<file path="config.mk">
export PLATFORM = asap7
export DESIGN_NAME = fft_twiddle_sched
export DESIGN_NICKNAME = d
export VERILOG_FILES = /design/src/rtl/fft_pkg.sv /design/src/rtl/fft_bf_addr_calc.sv /design/src/rtl/fft_twiddle_sched.sv
export SDC_FILE = /design/constraint.sdc
export NUM_CORES = 1
export LEC_CHECK = 0
export ABC_AREA = 1
export BUFFER_PORTS_ARGS = -buffer_cell BUFx2_ASAP7_75t_R
export CAP_MARGIN = 20
export CORE_MARGIN = 1
export CORE_UTILIZATION = 35
export CORNER = TC
export CTS_BUF_LIST = BUFx16f_ASAP7_75t_R
export CTS_CLUSTER_DIAMETER = 50
export CTS_CLUSTER_SIZE = 24
export DETAILED_ROUTE_END_ITERATION = 10
export PLACE_DENSITY = 0.64
export SYNTH_ARGS = -nofsm -noshare
export SYNTH_HDL_FRONTEND = slang
export SYNTH_HIERARCHICAL = 1
export SYNTH_MINIMUM_KEEP_SIZE = 0
export SYNTH_SLANG_ARGS = --single-unit
</file>
<file path="constraint.sdc">
# times in ps, capacitances in fF
create_clock -name clk -period 630 [get_ports clk]
set_input_delay 126 -clock clk [delete_from_list [all_inputs] [get_ports clk]]
set_output_delay 126 -clock clk [all_outputs]
set_load 1 [all_outputs]
</file>
<file path="src/rtl/fft_pkg.sv">
// Shared types and defaults for the FFT twiddle/butterfly scheduler.
package fft_pkg;

  localparam int MAX_LOG2N_DEF  = 12;
  localparam int ADDR_WIDTH_DEF = 12;

  typedef enum logic [1:0] {
    ST_IDLE  = 2'd0,
    ST_RUN   = 2'd1,
    ST_DRAIN = 2'd2
  } state_e;

  // A transform size is usable only if it has at least one butterfly
  // and fits the address space.
  function automatic logic log2n_legal(input logic [3:0] n, input int max_l);
    return (n != 4'd0) && (int'(n) <= max_l);
  endfunction

endpackage

</file>
<file path="src/rtl/fft_bf_addr_calc.sv">
// Radix-2 DIT butterfly address generator: (stage, butterfly, log2n) -> sample pair + twiddle index.
module fft_bf_addr_calc import fft_pkg::*; #(
  parameter int ADDR_WIDTH = ADDR_WIDTH_DEF
) (
  input  logic [3:0]            stage_i,
  input  logic [ADDR_WIDTH-1:0] bfly_i,
  input  logic [3:0]            log2n_i,
  output logic [ADDR_WIDTH-1:0] addr_a_o,
  output logic [ADDR_WIDTH-1:0] addr_b_o,
  output logic [ADDR_WIDTH-1:0] rom_addr_o
);

  logic [ADDR_WIDTH-1:0] span;
  logic [ADDR_WIDTH-1:0] j;
  logic [ADDR_WIDTH-1:0] grp;
  logic [3:0]            rshift;

  // Upper index has bit 'stage' clear, so the lower index is a simple OR.
  always_comb begin
    span       = ADDR_WIDTH'(1) << stage_i;
    j          = bfly_i & (span - ADDR_WIDTH'(1));
    grp        = bfly_i >> stage_i;
    addr_a_o   = (grp << (stage_i + 4'd1)) | j;
    addr_b_o   = addr_a_o | span;
    rshift     = log2n_i - 4'd1 - stage_i;
    rom_addr_o = j << rshift;
  end

endmodule

</file>
<file path="src/rtl/fft_twiddle_sched.sv">
// Butterfly/twiddle scheduler: walks stages and butterflies, drives a sync twiddle ROM
// and presents descriptors aligned with the ROM read data.
module fft_twiddle_sched import fft_pkg::*; #(
  parameter int DATA_WIDTH = 32,
  parameter int ADDR_WIDTH = ADDR_WIDTH_DEF,
  parameter int MAX_LOG2N  = MAX_LOG2N_DEF
) (
  input  logic                  clk,
  input  logic                  rst_n,
  input  logic                  start,
  input  logic                  abort,
  input  logic [3:0]            log2n,
  output logic                  busy,
  output logic                  done,
  output logic                  err,
  output logic [ADDR_WIDTH-1:0] rom_addr,
  output logic                  rom_wr_ena,
  output logic                  bf_valid,
  input  logic                  bf_ready,
  output logic [ADDR_WIDTH-1:0] bf_addr_a,
  output logic [ADDR_WIDTH-1:0] bf_addr_b,
  output logic [3:0]            bf_stage,
  output logic                  bf_last
);

  if (DATA_WIDTH < 1 || ADDR_WIDTH < MAX_LOG2N || MAX_LOG2N > 15) begin : g_param_chk
    $error("fft_twiddle_sched: illegal parameter combination");
  end

  state_e                state_q;
  logic [3:0]            n_q;
  logic [3:0]            s_q;
  logic [ADDR_WIDTH-1:0] b_q;
  logic [ADDR_WIDTH-1:0] half_m1;

  // vld_pipe_q[0]: issued descriptor (ROM address launched); [1]: presented descriptor
  logic [1:0]            vld_pipe_q;
  logic [ADDR_WIDTH-1:0] rom_addr_q, p_a_q, p_b_q;
  logic [3:0]            p_stage_q;
  logic                  p_last_q;
  logic [ADDR_WIDTH-1:0] bf_rom_q, bf_a_q, bf_b_q;
  logic [3:0]            bf_stage_q;
  logic                  bf_last_q;
  logic                  busy_q, done_q, err_q;

  logic [ADDR_WIDTH-1:0] calc_a, calc_b, calc_rom;
  logic                  adv, issue, last_iss, hs_last, stall;

  fft_bf_addr_calc #(.ADDR_WIDTH(ADDR_WIDTH)) u_calc (
    .stage_i    (s_q),
    .bfly_i     (b_q),
    .log2n_i    (n_q),
    .addr_a_o   (calc_a),
    .addr_b_o   (calc_b),
    .rom_addr_o (calc_rom)
  );

  assign half_m1  = (ADDR_WIDTH'(1) << (n_q - 4'd1)) - ADDR_WIDTH'(1);
  assign last_iss = (s_q == n_q - 4'd1) && (b_q == half_m1);
  assign stall    = vld_pipe_q[1] && !bf_ready;
  assign adv      = !stall;
  assign issue    = (state_q == ST_RUN) && adv;
  assign hs_last  = vld_pipe_q[1] && bf_ready && bf_last_q;

  always_ff @(posedge clk or negedge rst_n) begin
    if (!rst_n) begin
      state_q    <= ST_IDLE;
      n_q        <= '0;
      s_q        <= '0;
      b_q        <= '0;
      vld_pipe_q <= '0;
      rom_addr_q <= '0;
      p_a_q      <= '0;
      p_b_q      <= '0;
      p_stage_q  <= '0;
      p_last_q   <= 1'b0;
      bf_rom_q   <= '0;
      bf_a_q     <= '0;
      bf_b_q     <= '0;
      bf_stage_q <= '0;
      bf_last_q  <= 1'b0;
      busy_q     <= 1'b0;
      done_q     <= 1'b0;
      err_q      <= 1'b0;
    end else begin
      done_q <= 1'b0;
      err_q  <= 1'b0;
      if (abort) begin
        state_q    <= ST_IDLE;
        busy_q     <= 1'b0;
        vld_pipe_q <= '0;
        s_q        <= '0;
        b_q        <= '0;
      end else begin
        case (state_q)
          ST_IDLE: begin
            if (start) begin
              if (log2n_legal(log2n, MAX_LOG2N)) begin
                state_q <= ST_RUN;
                busy_q  <= 1'b1;
                n_q     <= log2n;
                s_q     <= '0;
                b_q     <= '0;
              end else begin
                err_q <= 1'b1;
              end
            end
          end
          ST_RUN, ST_DRAIN: begin
            if (state_q == ST_DRAIN && hs_last) begin
              state_q    <= ST_IDLE;
              busy_q     <= 1'b0;
              done_q     <= 1'b1;
              vld_pipe_q <= '0;
              bf_last_q  <= 1'b0;
            end else if (adv) begin
              vld_pipe_q <= {vld_pipe_q[0], issue};
              bf_rom_q   <= rom_addr_q;
              bf_a_q     <= p_a_q;
              bf_b_q     <= p_b_q;
              bf_stage_q <= p_stage_q;
              bf_last_q  <= p_last_q;
              if (issue) begin
                rom_addr_q <= calc_rom;
                p_a_q      <= calc_a;
                p_b_q      <= calc_b;
                p_stage_q  <= s_q;
                p_last_q   <= last_iss;
                if (last_iss) begin
                  state_q <= ST_DRAIN;
                  s_q     <= '0;
                  b_q     <= '0;
                end else if (b_q == half_m1) begin
                  b_q <= '0;
                  s_q <= s_q + 4'd1;
                end else begin
                  b_q <= b_q + ADDR_WIDTH'(1);
                end
              end
            end
          end
          default: state_q <= ST_IDLE;
        endcase
      end
    end
  end

  // While stalled the ROM must keep reading the presented descriptor's twiddle,
  // otherwise it reads the next (already issued) one.
  assign rom_addr   = stall ? bf_rom_q : rom_addr_q;
  assign rom_wr_ena = 1'b0;
  assign bf_valid   = vld_pipe_q[1];
  assign bf_addr_a  = bf_a_q;
  assign bf_addr_b  = bf_b_q;
  assign bf_stage   = bf_stage_q;
  assign bf_last    = bf_last_q;
  assign busy       = busy_q;
  assign done       = done_q;
  assign err        = err_q;

endmodule

</file>
# Yosys cells after proc, flatten, opt, wreduce, memory -nomap -nowiden
# Index checks and enable logic that the tools add are counted.
[op_classes]
n_mux = 45
n_eq_ne = 16
magnitude_cmp = 1
add_sub_neg = 6
n_reduce_logical = 24
bitwise = 6
shift = 5
[op_table]
columns = ["op", "n"]
rows = [
  ["$mux W12", 9],
  ["$mux W4", 8],
  ["$or A12 B12 Y12", 2],
  ["$pmux W12 S2", 1],
  ["$shl A1 B4 Y12 const A", 2],
  ["$shl A12 B4 Y12", 2],
  ["$mux W2", 11],
  ["$ne A3 B3 Y1 const B", 6],
  ["$ne A4 B4 Y1 const B", 4],
  ["$mux W1", 13],
  ["$add A12 B1 Y12 const B", 1],
  ["$and A12 B12 Y12", 1],
  ["$eq A12 B12 Y1", 1],
  ["$reduce_and A4 Y1", 3],
  ["$shr A12 B4 Y12", 1],
  ["$sub A12 B1 Y12 const B", 1],
  ["$sub A12 B2 Y12 const B", 1],
  ["$reduce_and A5 Y1", 2],
  ["$pmux W4 S2", 1],
  ["$logic_and A1 B1 Y1", 7],
  ["$reduce_and A7 Y1", 1],
  ["$reduce_and A3 Y1", 2],
  ["$reduce_and A6 Y1", 1],
  ["$add A4 B1 Y4 const B", 1],
  ["other kinds (18)", 21],
]
[totals]
elab_cells = 121
in_bits = 9
ff_bits = 109

# Logic depth before layout (Yosys ltp)
# Gate-level depths: netlist of run 1.
[logic_depth]
ltp_word = 11
mapped_depth = 16

# By module
# The synthesis of run 1 kept the hierarchy.
[by_module_without_submodules]
columns = ["mod", "n_inst", "cells_each", "area_each_um2"]
rows = [
  ["fft_twiddle_sched", 1, 600, 87.130],
  ["fft_bf_addr_calc", 1, 334, 33.067],
]

# Worst setup path after synthesis of run 1
# No wires, ideal clock.
[synth_path]
kind = "reg2reg"
startpoint = "register s_q[0]"
endpoint = "register rom_addr_q[5]"
setup_slack_ps = 173.1
setup_ps = 19.2
stages_incl_launch_ff = 17
path_buffers = 6
period_less_slack_ps = 456.9
required_time_ps = 610.8
arrival_time_ps = 437.7
cell_sequence = "DFFASRHQNx1 > BUFx2 > INVx1 > BUFx12f > INVx8 > BUFx12f > BUFx12f > NAND2x1 > FAx1 > INVx1 > FAx1 > BUFx2 > INVx1 > BUFx2 > OA21x2 > OA21x2 > AO21x1"
[synth_between]
elab_chain_cells = 4
[synth_rtl]
columns = ["item", "line", "source"]
rows = [
  ["from (decl)", "fft_twiddle_sched.sv:32", "logic [3:0] s_q;"],
  ["from (signal assigned)", "fft_twiddle_sched.sv:135", "s_q <= s_q + 4'd1;"],
  ["$shl A1 B4 Y12", "fft_bf_addr_calc.sv:20", "span = ADDR_WIDTH'(1) << stage_i;"],
  ["$sub A12 B1 Y12", "fft_bf_addr_calc.sv:21", "j = bfly_i & (span - ADDR_WIDTH'(1));"],
  ["$and A12 B12 Y12", "fft_bf_addr_calc.sv:21", ""],
  ["$shl A12 B4 Y12 (*)", "fft_bf_addr_calc.sv:26", "rom_addr_o = j << rshift;"],
  ["net calc_rom[5]", "fft_twiddle_sched.sv:46", "logic [ADDR_WIDTH-1:0] calc_a, calc_b, calc_rom;"],
  ["to (signal assigned)", "fft_twiddle_sched.sv:124", "rom_addr_q <= calc_rom;"],
  ["to (decl)", "fft_twiddle_sched.sv:38", "logic [ADDR_WIDTH-1:0] rom_addr_q, p_a_q, p_b_q;"],
]
# Mark *: on every way through the listed nets, which the timed path passes. The rest lies on a longest branch.
# A chain may end at the register's enable or synchronous reset.

# Worst setup path after layout of run 1
[layout_path]
startpoint = "register s_q[0]"
endpoint = "register p_b_q[7]"
[layout_between]
elab_chain_cells = 5
[layout_rtl]
columns = ["item", "line", "source"]
rows = [
  ["$shl A1 B4 Y12", "fft_bf_addr_calc.sv:20", ""],
  ["$sub A12 B1 Y12", "fft_bf_addr_calc.sv:21", ""],
  ["$and A12 B12 Y12", "fft_bf_addr_calc.sv:21", ""],
  ["$or A12 B12 Y12", "fft_bf_addr_calc.sv:23", "addr_a_o = (grp << (stage_i + 4'd1)) | j;"],
  ["$or A12 B12 Y12 (*)", "fft_bf_addr_calc.sv:24", "addr_b_o = addr_a_o | span;"],
  ["net calc_b[7]", "fft_twiddle_sched.sv:46", ""],
  ["to (signal assigned)", "fft_twiddle_sched.sv:126", "p_b_q <= calc_b;"],
  ["to (decl)", "fft_twiddle_sched.sv:38", ""],
]
# Marks and branches as above.

==> results of run 1 <==
[worst max-delay path, delay by kind of cell, from the launching register on]
kind	cells	cell delay, ps
AOI/OAI and AO/OA	3	58
buffers and inverters	4	165
DFF	1	83
and+or+nand+nor	4	138
[cell usage after synthesis, drive strengths merged, types with 3 or more instances]
cell / count / share of area, %
NAND2: 139 / 10
XNOR2: 3 / 0.40
AND3: 19 / 1.8
OAI21: 65 / 6.3
AOI21: 55 / 5.3
DFFASRHQN: 109 / 34
NOR2: 122 / 9.2
NAND3: 21 / 2.8
BUF: 47 / 4.2
XOR2: 21 / 2.8
NOR3: 7 / 0.93
OR3: 11 / 0.80
OA21: 38 / 3.2
AO21: 114 / 8.3
AND2: 31 / 2.5
OR2: 4 / 0.29
INV: 110 / 4.4
AO32: 3 / 0.29
[per-stage QoR]
stage | setup slack (ps) | instance area [um^2] | power (uW)
after floorplan | 173 | 125 | 1090
after global placement | 153 | 129 | 1160
after detailed placement | 154 | 129 | 1170
after CTS | 161 | 133 | 1360
after global routing | 134 | 133 | 1410
final | 153 | 133 | 1350
[metal layers]
metal  GRT usage [%]  vias to the layer above  part of all wire [%]
M1                 -                     3159                     -
M5              2.05                        0                   3.1
M6                 0                        0                     0
M2              16.1                     4540                    42
M4              1.20                       63                   5.3
M7                 0                        -                     0
M3              13.3                      300                    49
[flip-flops by register name (all words and copies together) (netlist names), 12 cells and up]
signal	flops
p_b_q	12
p_a_q	12
bf_addr_a	12
bf_addr_b	12
b_q	12
bf_rom_q	12
rom_addr_q	12
[worst max path at each step]
stage	end	cells after the start	slack [ps]
after floorplan	rom_addr_q[5]	16	173
after global placement	s_q[0]	9	153
after detailed placement	s_q[0]	9	154
after CTS	p_b_q[7]	12	161
after global routing	p_b_q[7]	12	134
final	p_b_q[7]	11	153
[logic make-up (layout without fill, tap and decap cells)]
family,Yosys count,after routing
adders and majority gates,2,2
other,2,110
buffers and inverters,157,188
xor gates and xnor gates,24,24
AOI/OAI and AO/OA,283,283
DFF,109,109
and+or+nand+nor,357,357
[cell type report]
class	count	area, um^2	share of cell area, %
Tap cell	136	3.97	2.99
Inverter	110	5.26	3.97
Sequential cell	109	41.3	31.2
Clock buffer	9	2.89	2.18
Tie cell	110	4.81	3.63
Multi-Input combinational cell	666	68.4	51.6
Clock inverter	7	1.01	0.759
Timing Repair Buffer	62	4.84	3.65
[power by group through the flow]
stage               sequential (uW)  combinational, uW  clock [uW]
detailed placement              369                799           0
finish                          366                796         188
CTS                             366                800         190
global route                    371                841         197
global placement                369                794           0
floorplan                       348                743           0
==> flow_summary.toml, run 1 <==
[yosys]
syn-instance-count = 934
synthesis.area_um2 = 120
synth-simple-area-share_pct = 28.9
synth_compound_gate_area_share_pct = 24.5
synth_seq_cells = 109
synth_comb_area_leader = "simple AND/OR/NAND/NOR gates"
ys_seq_area_share_pct = 34.4
synthXorXnorAreaFrac_pct = 3.23
async_flop_share_pct = 100
synth_fa_ha_area_share_pct = 0.340
synth.distinct_cells = 45
yosysWarnings = 33
synth_top_flop_cell = "DFFASRHQNx1"
syn_avg_cell_area_um2 = 0.129

[status]
violations = "max-slew violations"
run_status = "finished, violations left"

[drt]
route.m3.wl_um = 1130
wl_per_cell_um = 1.89
drc = 0
firstDrtPassIters = 4
drt-initial-drc-count = 193
m2Wirelength_um = 965
dr_total_vias = 8062
viasPerCell = 6.67
wirelength_um = 2290
ant_nets = 0
wl_m4_um = 120

[sta]
hold_viol_final = 0
rsz0062_at_grt = "false"
hold_ws_ps = 59.0
fin_worst_skew_ps = 5.24
timing.slew.headroom_pct = -55.9
layout_min_cycle_time_ps = 477
min_period_over_period_pct = 75.7
fmax_mhz = 2100
worstMarginPinSlew_ps = 499
setup_violations = 0
tns_ps = 0
slew_viol_final = 83

[cells_and_area]
layout-area-overhead-vs-synth_pct = 10.2
final_common_cell = "NAND2x1"
num_antenna_cells = 0
mostFrequentLayoutCells = "NAND2x1 (133), NOR2x1 (116), AO21x1 (111), DFFASRHQNx1 (109), TIEHIx1 (109)"
fillers = 1711
final-instance-count-excl-fill = 1209
final_util_pct = 39.1
layout-drive-gt1-share_pct = 19.2
final_nets = 1079

[hold_path]
hold-path-endpoint = "p_last_q"
min_from = "p_last_q"
min_path_cells = 1
hp-class = "reg -> reg"

[power]
internal_power_uw = 748
leakage_uw = 0.0967
p_per_area_nw_per_um2 = 10200
p_sw_share_pct = 44.5
pwr-share-clk_pct = 13.9
comb_power_share_pct = 59.0
p_switching_uw = 601
vdd_drop_max_v = 0.00284
seqPwrFrac_pct = 27.1

[clock_tree]
cts.sinks = 109
post-cts-setup-buffers = 0
htreeDepth = 3
cts_tree = "done"
cts_root_buf = "BUFx16f"
clock_latency_ps = 52
clockBufferDepth = 2
cts.clk_slew.worst_paths_ps = 13
cts_resized = 0
hold_buffers = 0
numCtsBuffers = 9

[setup_path]
cp_slowest_cell = "DFFASRHQNx1"
reg2reg_from = "s_q[0]"
ff2ff_path_depth = 11
crit_required_ps = 660
worstPathArrival_ps = 507
cp-startpoint = "s_q[0]"
r2r_setup_slack_ps = 153
r2r-end = "p_b_q[7]"
crit_type = "reg -> reg"
crit_fanout = 29
max_stage_delay_ps = 83
path_cells = "INVx1 -> BUFx3 -> NOR2x1 -> NOR2x2 -> INVx2 -> AOI21x1 -> NOR2x1 -> INVx1 -> AOI21x1 -> NAND3x1 -> AO21x1"
critPathLaunchType = "flip-flop"
cp-end-kind = "flip-flop"

[die]
core-area_um2 = 339
io_pins = 55
die_height_um = 20.5
die-area_um2 = 422
initial_core_util_pct = 35.4
fp.dieW_um = 20.5
placementRows = 68

[global_route]
grt_start_max_net_pins = 110
grt_use_total_pct = 6.71
grt_pass1_wl_um = 3720
grt_pass1_vias = 7444
grt-ovfl-total = 0

[place]
place.port_buffers = 53
gp_congestion = 0.582
dp_cells = 1193
dp_hpwl_um = 1740

[run]
maxCapViolCount = 0
No activity file was read; power rests on OpenSTA's default activity.
==> inputs of run 2 (changes only) <==
==> constraint.sdc (replaced) <==
# times in ps, capacitances in fF
create_clock -name clk -period 443 [get_ports clk]
set_input_delay 88.6 -clock clk [delete_from_list [all_inputs] [get_ports clk]]
set_output_delay 88.6 -clock clk [all_outputs]
set_load 1 [all_outputs]
==> flow_summary.toml, run 2 (same netlist as run 1, synthesis figures left out) <==
[die]
die-area_um2 = 422
io_pins = 55
fp.dieW_um = 20.5
placementRows = 68
initial_core_util_pct = 35.4
core-area_um2 = 339
die_height_um = 20.5

[clock_tree]
cts.sinks = 109
post-cts-setup-buffers = 0
htreeDepth = 3
clockBufferDepth = 2
cts_tree = "done"
cts_root_buf = "BUFx16f"
cts_resized = 0
numCtsBuffers = 9
cts.clk_slew.worst_paths_ps = 15
hold_buffers = 0
clock_latency_ps = 52

[place]
pre_cts_ws_ps = 15.7
dp_hpwl_um = 1810
place.port_buffers = 53
gp_congestion = 0.601

[sta]
min_period_over_period_pct = 96.2
rsz0062_at_grt = "false"
tns_ps = 0
hold_viol_final = 0
layout_min_cycle_time_ps = 426
hold_ws_ps = 45.0
fin_ws_ps = 16.9
setup_violations = 0
worstMarginPinSlew_ps = 135
fmax_mhz = 2350
slew_viol_final = 0
fin_worst_skew_ps = 5.83
timing.slew.headroom_pct = 57.8

[setup_path]
cp_slowest_cell = "DFFASRHQNx1"
crit_required_ps = 476
path_buf_inv = 1
cp-end-kind = "flip-flop"
critical-path-top-delay-family = "simple AND/OR/NAND/NOR gates"
worstPathArrival_ps = 459
critPathLaunchType = "flip-flop"
crit_type = "reg -> reg"
crit_fanout = 13
max_stage_delay_ps = 90
path_cells = "NAND2x2 -> OAI21x1 -> NAND2x2 -> OAI21x1 -> INVx1 -> OAI21x1 -> NOR2x1 -> AO21x2 -> NAND2x2 -> AND3x4"

[drt]
wirelength_um = 2300
dr_total_vias = 7986
ant_nets = 0
wl_per_cell_um = 1.88
drt-initial-drc-count = 171
viasPerCell = 6.54
drc = 0
firstDrtPassIters = 4

[cells_and_area]
final_common_cell = "NAND2x1"
final_util_pct = 39.4
layout-drive-gt1-share_pct = 20.3
mostFrequentLayoutCells = "NAND2x1 (133), NOR2x1 (116), AO21x1 (111), DFFASRHQNx1 (109), TIEHIx1 (109)"
num_antenna_cells = 0
final_nets = 1092
layout-area-overhead-vs-synth_pct = 11.1

[hold_path]
hp-class = "in -> async"

[power]
leakage_uw = 0.0989
vdd_drop_max_v = 0.00460
power_uw = 1930
p_per_area_nw_per_um2 = 14500

[global_route]
grt_use_total_pct = 6.77
grt_pass1_wl_um = 3750
grt_start_max_net_pins = 57
grt-ovfl-total = 0
grt_pass1_vias = 7452

[status]
run_status = "finished, final reports clean"

[run]
maxCapViolCount = 0
-- run 2: cell count changes in the layout (fill, tap and decap cells not counted), sizes merged --
| cell | previous run | this run |
|---|---|---|
| CKINVDC | 2 | 1 |
| BUF | 71 | 84 |
| INV | 115 | 116 |
-- run 2: where the power goes --
group	switching, uW	total [uW]	internal [uW]
clock	121	269	148
combinational	650	1160	507
sequential	86.4	508	422
-- run 2: path summary, 6_finish.rpt --
path | startpoint | end | slack [ps] | depth (start not counted)
min in group clk | abort | p_last_q | 52 | 2
hold / removal | rst_n | bf_addr_b[5] | 45 | 1
max in group asynchronous | rst_n | bf_last | 295 | 2
setup / recovery | n_q[0] | b_q[9] | 17 | 10
setup reg to reg | n_q[0] | b_q[9] | 17 | 10
hold reg to reg | p_last_q | p_last_q | 59 | 1
-- run 2: per-layer routing --
layer | track usage (%) | wire length [um]
M5 | 1.86 | 58
M3 | 13.4 | 1130
M7 | 0.0794 | 3
M2 | 16.4 | 984
M6 | 0 | 0
M4 | 1.27 | 122
-- run 2: worst register-to-register path, delay by kind of cell (launching register included) --
family / cells / stage delay (ps)
simple gates: 5 / 164
buf+inv: 1 / 13
compound gates: 4 / 141
flops: 1 / 90
-- run 2: area by class of cell --
| cell class | count | area [um^2] |
|---|---|---|
| fill | 1660 | 205 |
| multi-input combinational | 666 | 68.4 |
| sequential | 109 | 41.3 |
| timing repair buffer | 75 | 6.07 |
| inverter | 110 | 5.28 |
| tie | 110 | 4.81 |
| tap | 136 | 3.97 |
| clock buffer | 9 | 2.89 |
| clock inverter | 7 | 0.831 |
-- run 2: stage by stage --
step | area, um^2 | std cells
6_report | 134 | 1222
5_1_grt | 134 | 1222
4_1_cts | 134 | 1222
3_5_place_dp | 130 | 1206
3_3_place_gp | 130 | 1206
2_1_floorplan | 125 | 1042
==> inputs of run 3 (changes only) <==
--- a/config.mk
+++ b/config.mk
@@ -7,15 +7,16 @@
 export LEC_CHECK = 0
 export ABC_AREA = 1
 export BUFFER_PORTS_ARGS = -buffer_cell BUFx2_ASAP7_75t_R
-export CAP_MARGIN = 20
+export CAP_MARGIN = 40
 export CORE_MARGIN = 1
 export CORE_UTILIZATION = 35
 export CORNER = TC
-export CTS_BUF_LIST = BUFx16f_ASAP7_75t_R
+export CTS_BUF_LIST = BUFx4_ASAP7_75t_R BUFx8_ASAP7_75t_R
 export CTS_CLUSTER_DIAMETER = 50
 export CTS_CLUSTER_SIZE = 24
 export DETAILED_ROUTE_END_ITERATION = 10
 export PLACE_DENSITY = 0.64
+export REMOVE_ABC_BUFFERS = 1
 export SYNTH_ARGS = -nofsm -noshare
 export SYNTH_HDL_FRONTEND = slang
 export SYNTH_HIERARCHICAL = 1
==> flow_summary.toml, run 3 (same netlist as run 1, synthesis figures left out) <==
[status]
run_status = "finished, final reports clean"

[clock_tree]
clock_latency_ps = 71
htreeDepth = 3
cts.clk_slew.worst_paths_ps = 33
hold_buffers = 0
cts_root_buf = "BUFx4"
cts_resized = 0
numCtsBuffers = 9
cts_tree = "done"
clockBufferDepth = 2
post-cts-setup-buffers = 0
cts.sinks = 109

[sta]
min_period_over_period_pct = 95.9
fin_worst_skew_ps = 7.08
slew_viol_final = 0
tns_ps = 0
worstMarginPinSlew_ps = 127
layout_min_cycle_time_ps = 425
hold_viol_final = 0
timing.slew.headroom_pct = 60.4
fmax_mhz = 2350
rsz0062_at_grt = "false"
setup_violations = 0

[place]
gp_congestion = 0.591
place.port_buffers = 53
placedInstanceArea_um2 = 130
dp_hpwl_um = 1750

[drt]
viasPerCell = 6.57
wl_per_cell_um = 1.82
route.m3.wl_um = 1100
drc = 0
wirelength_um = 2230
dr_total_vias = 8068
drt-initial-drc-count = 164
firstDrtPassIters = 4
ant_nets = 0
m2Wirelength_um = 980
wl_m4_um = 116

[power]
p_sw_share_pct = 46.3
p_switching_uw = 838
internal_power_uw = 972
pwr-share-clk_pct = 8.1
leakage_uw = 0.0962
vdd_drop_max_v = 0.00426
p_per_area_nw_per_um2 = 13700
power_uw = 1810
seqPwrFrac_pct = 27.8
comb_power_share_pct = 64.1

[setup_path]
worstPathArrival_ps = 479
critPathLaunchType = "flip-flop"
cp_slowest_cell = "DFFASRHQNx1"
crit_type = "reg -> reg"
max_stage_delay_ps = 67
crit_fanout = 29
cp_common_cell = "NAND2x1"
path_cells = "INVx1 -> BUFx3 -> XNOR2x2 -> INVx4 -> NOR2x1 -> AO21x1 -> NAND2x1 -> NAND2x1 -> NAND2x1 -> OA211x2 -> AO21x1"
crit_required_ps = 497
cp-end-kind = "flip-flop"
ff2ff_path_depth = 11

[cells_and_area]
layout-drive-gt1-share_pct = 20.7
final_common_cell = "NAND2x1"
final_area_um2 = 132
final_nets = 1098
layout-area-overhead-vs-synth_pct = 10.0
mostFrequentLayoutCells = "NAND2x1 (133), NOR2x1 (116), AO21x1 (111), DFFASRHQNx1 (109), TIEHIx1 (109)"
num_antenna_cells = 0

[global_route]
grt-ovfl-total = 0
grt_use_total_pct = 6.45
grt_pass1_wl_um = 3610
grt_pass1_vias = 7366
grt_start_max_net_pins = 54

[die]
io_pins = 55
fp.dieW_um = 20.5
die_height_um = 20.5
placementRows = 68
die-area_um2 = 422
core-area_um2 = 339
initial_core_util_pct = 35.4

[run]
maxCapViolCount = 0

[hold_path]
hp-class = "in -> async"
[run 3: changes by cell type in the layout (fill, tap and decap cells not counted), moves of 2 or more]
cell,delta
BUFx16f,-9
BUFx4,+9
BUFx3,+6
BUFx6f,+2
INVx3,+2
INVx5,-2
[run 3: power groups by stage]
stage                     Sequential (uW)  Combinational, uW  Clock (uW)
after CTS                             505               1170         151
final                                 503               1160         146
after floorplan                       511                974           0
after global routing                  511               1220         160
after detailed placement              513               1160           0
after global placement                512               1160           0
[run 3: routing by layer]
metal / global-route usage (%) / share of wire, % / vias to the layer above
M3: 13.1 / 49 / 293
M2: 15.8 / 44 / 4535
M5: 1.20 / 1.5 / 0
M7: 0 / 0 / -
M6: 0 / 0 / 0
M1: - / - / 3197
M4: 1.30 / 5.2 / 43
[run 3: worst max-delay path: cells and delay by family (launching register included)]
| family | cells | cell delay [ps] |
|---|---|---|
| compound gates | 3 | 80 |
| flops | 1 | 67 |
| simple gates | 4 | 63 |
| buf+inv | 3 | 127 |
| xor+xnor | 1 | 65 |
[run 3: cell type report]
class                           count  area, um^2
Tie cell                          110        4.81
Clock buffer                        9       0.919
Clock inverter                      7        1.01
Inverter                          110        5.26
Sequential cell                   109        41.3
Timing Repair Buffer               81        6.56
Multi-Input combinational cell    666        68.4
Tap cell                          136        3.97
Fill cell                        1755         207
[run 3: worst paths after layout]
path | from | end | slack (ps)
max in group asynchronous | rst_n | p_a_q[8] | 307
worst min-delay path | rst_n | err | 22
worst max-delay path | s_q[0] | rom_addr_q[4] | 18
min in group clk | abort | p_last_q | 28
worst max register to register | s_q[0] | rom_addr_q[4] | 18
worst min register to register | p_last_q | p_last_q | 57
[run 3: per-stage QoR]
stage               cells  setup WS (ps)  util [%]  hold WS [ps]
global placement     1212           30.8      38.4          57.7
finish               1228           18.0      39.0          21.5
floorplan             995           -279         -          55.5
CTS                  1228           20.0      39.0          22.6
detailed placement   1212           28.5      38.4          58.0
global route         1228           6.06      39.0          16.9
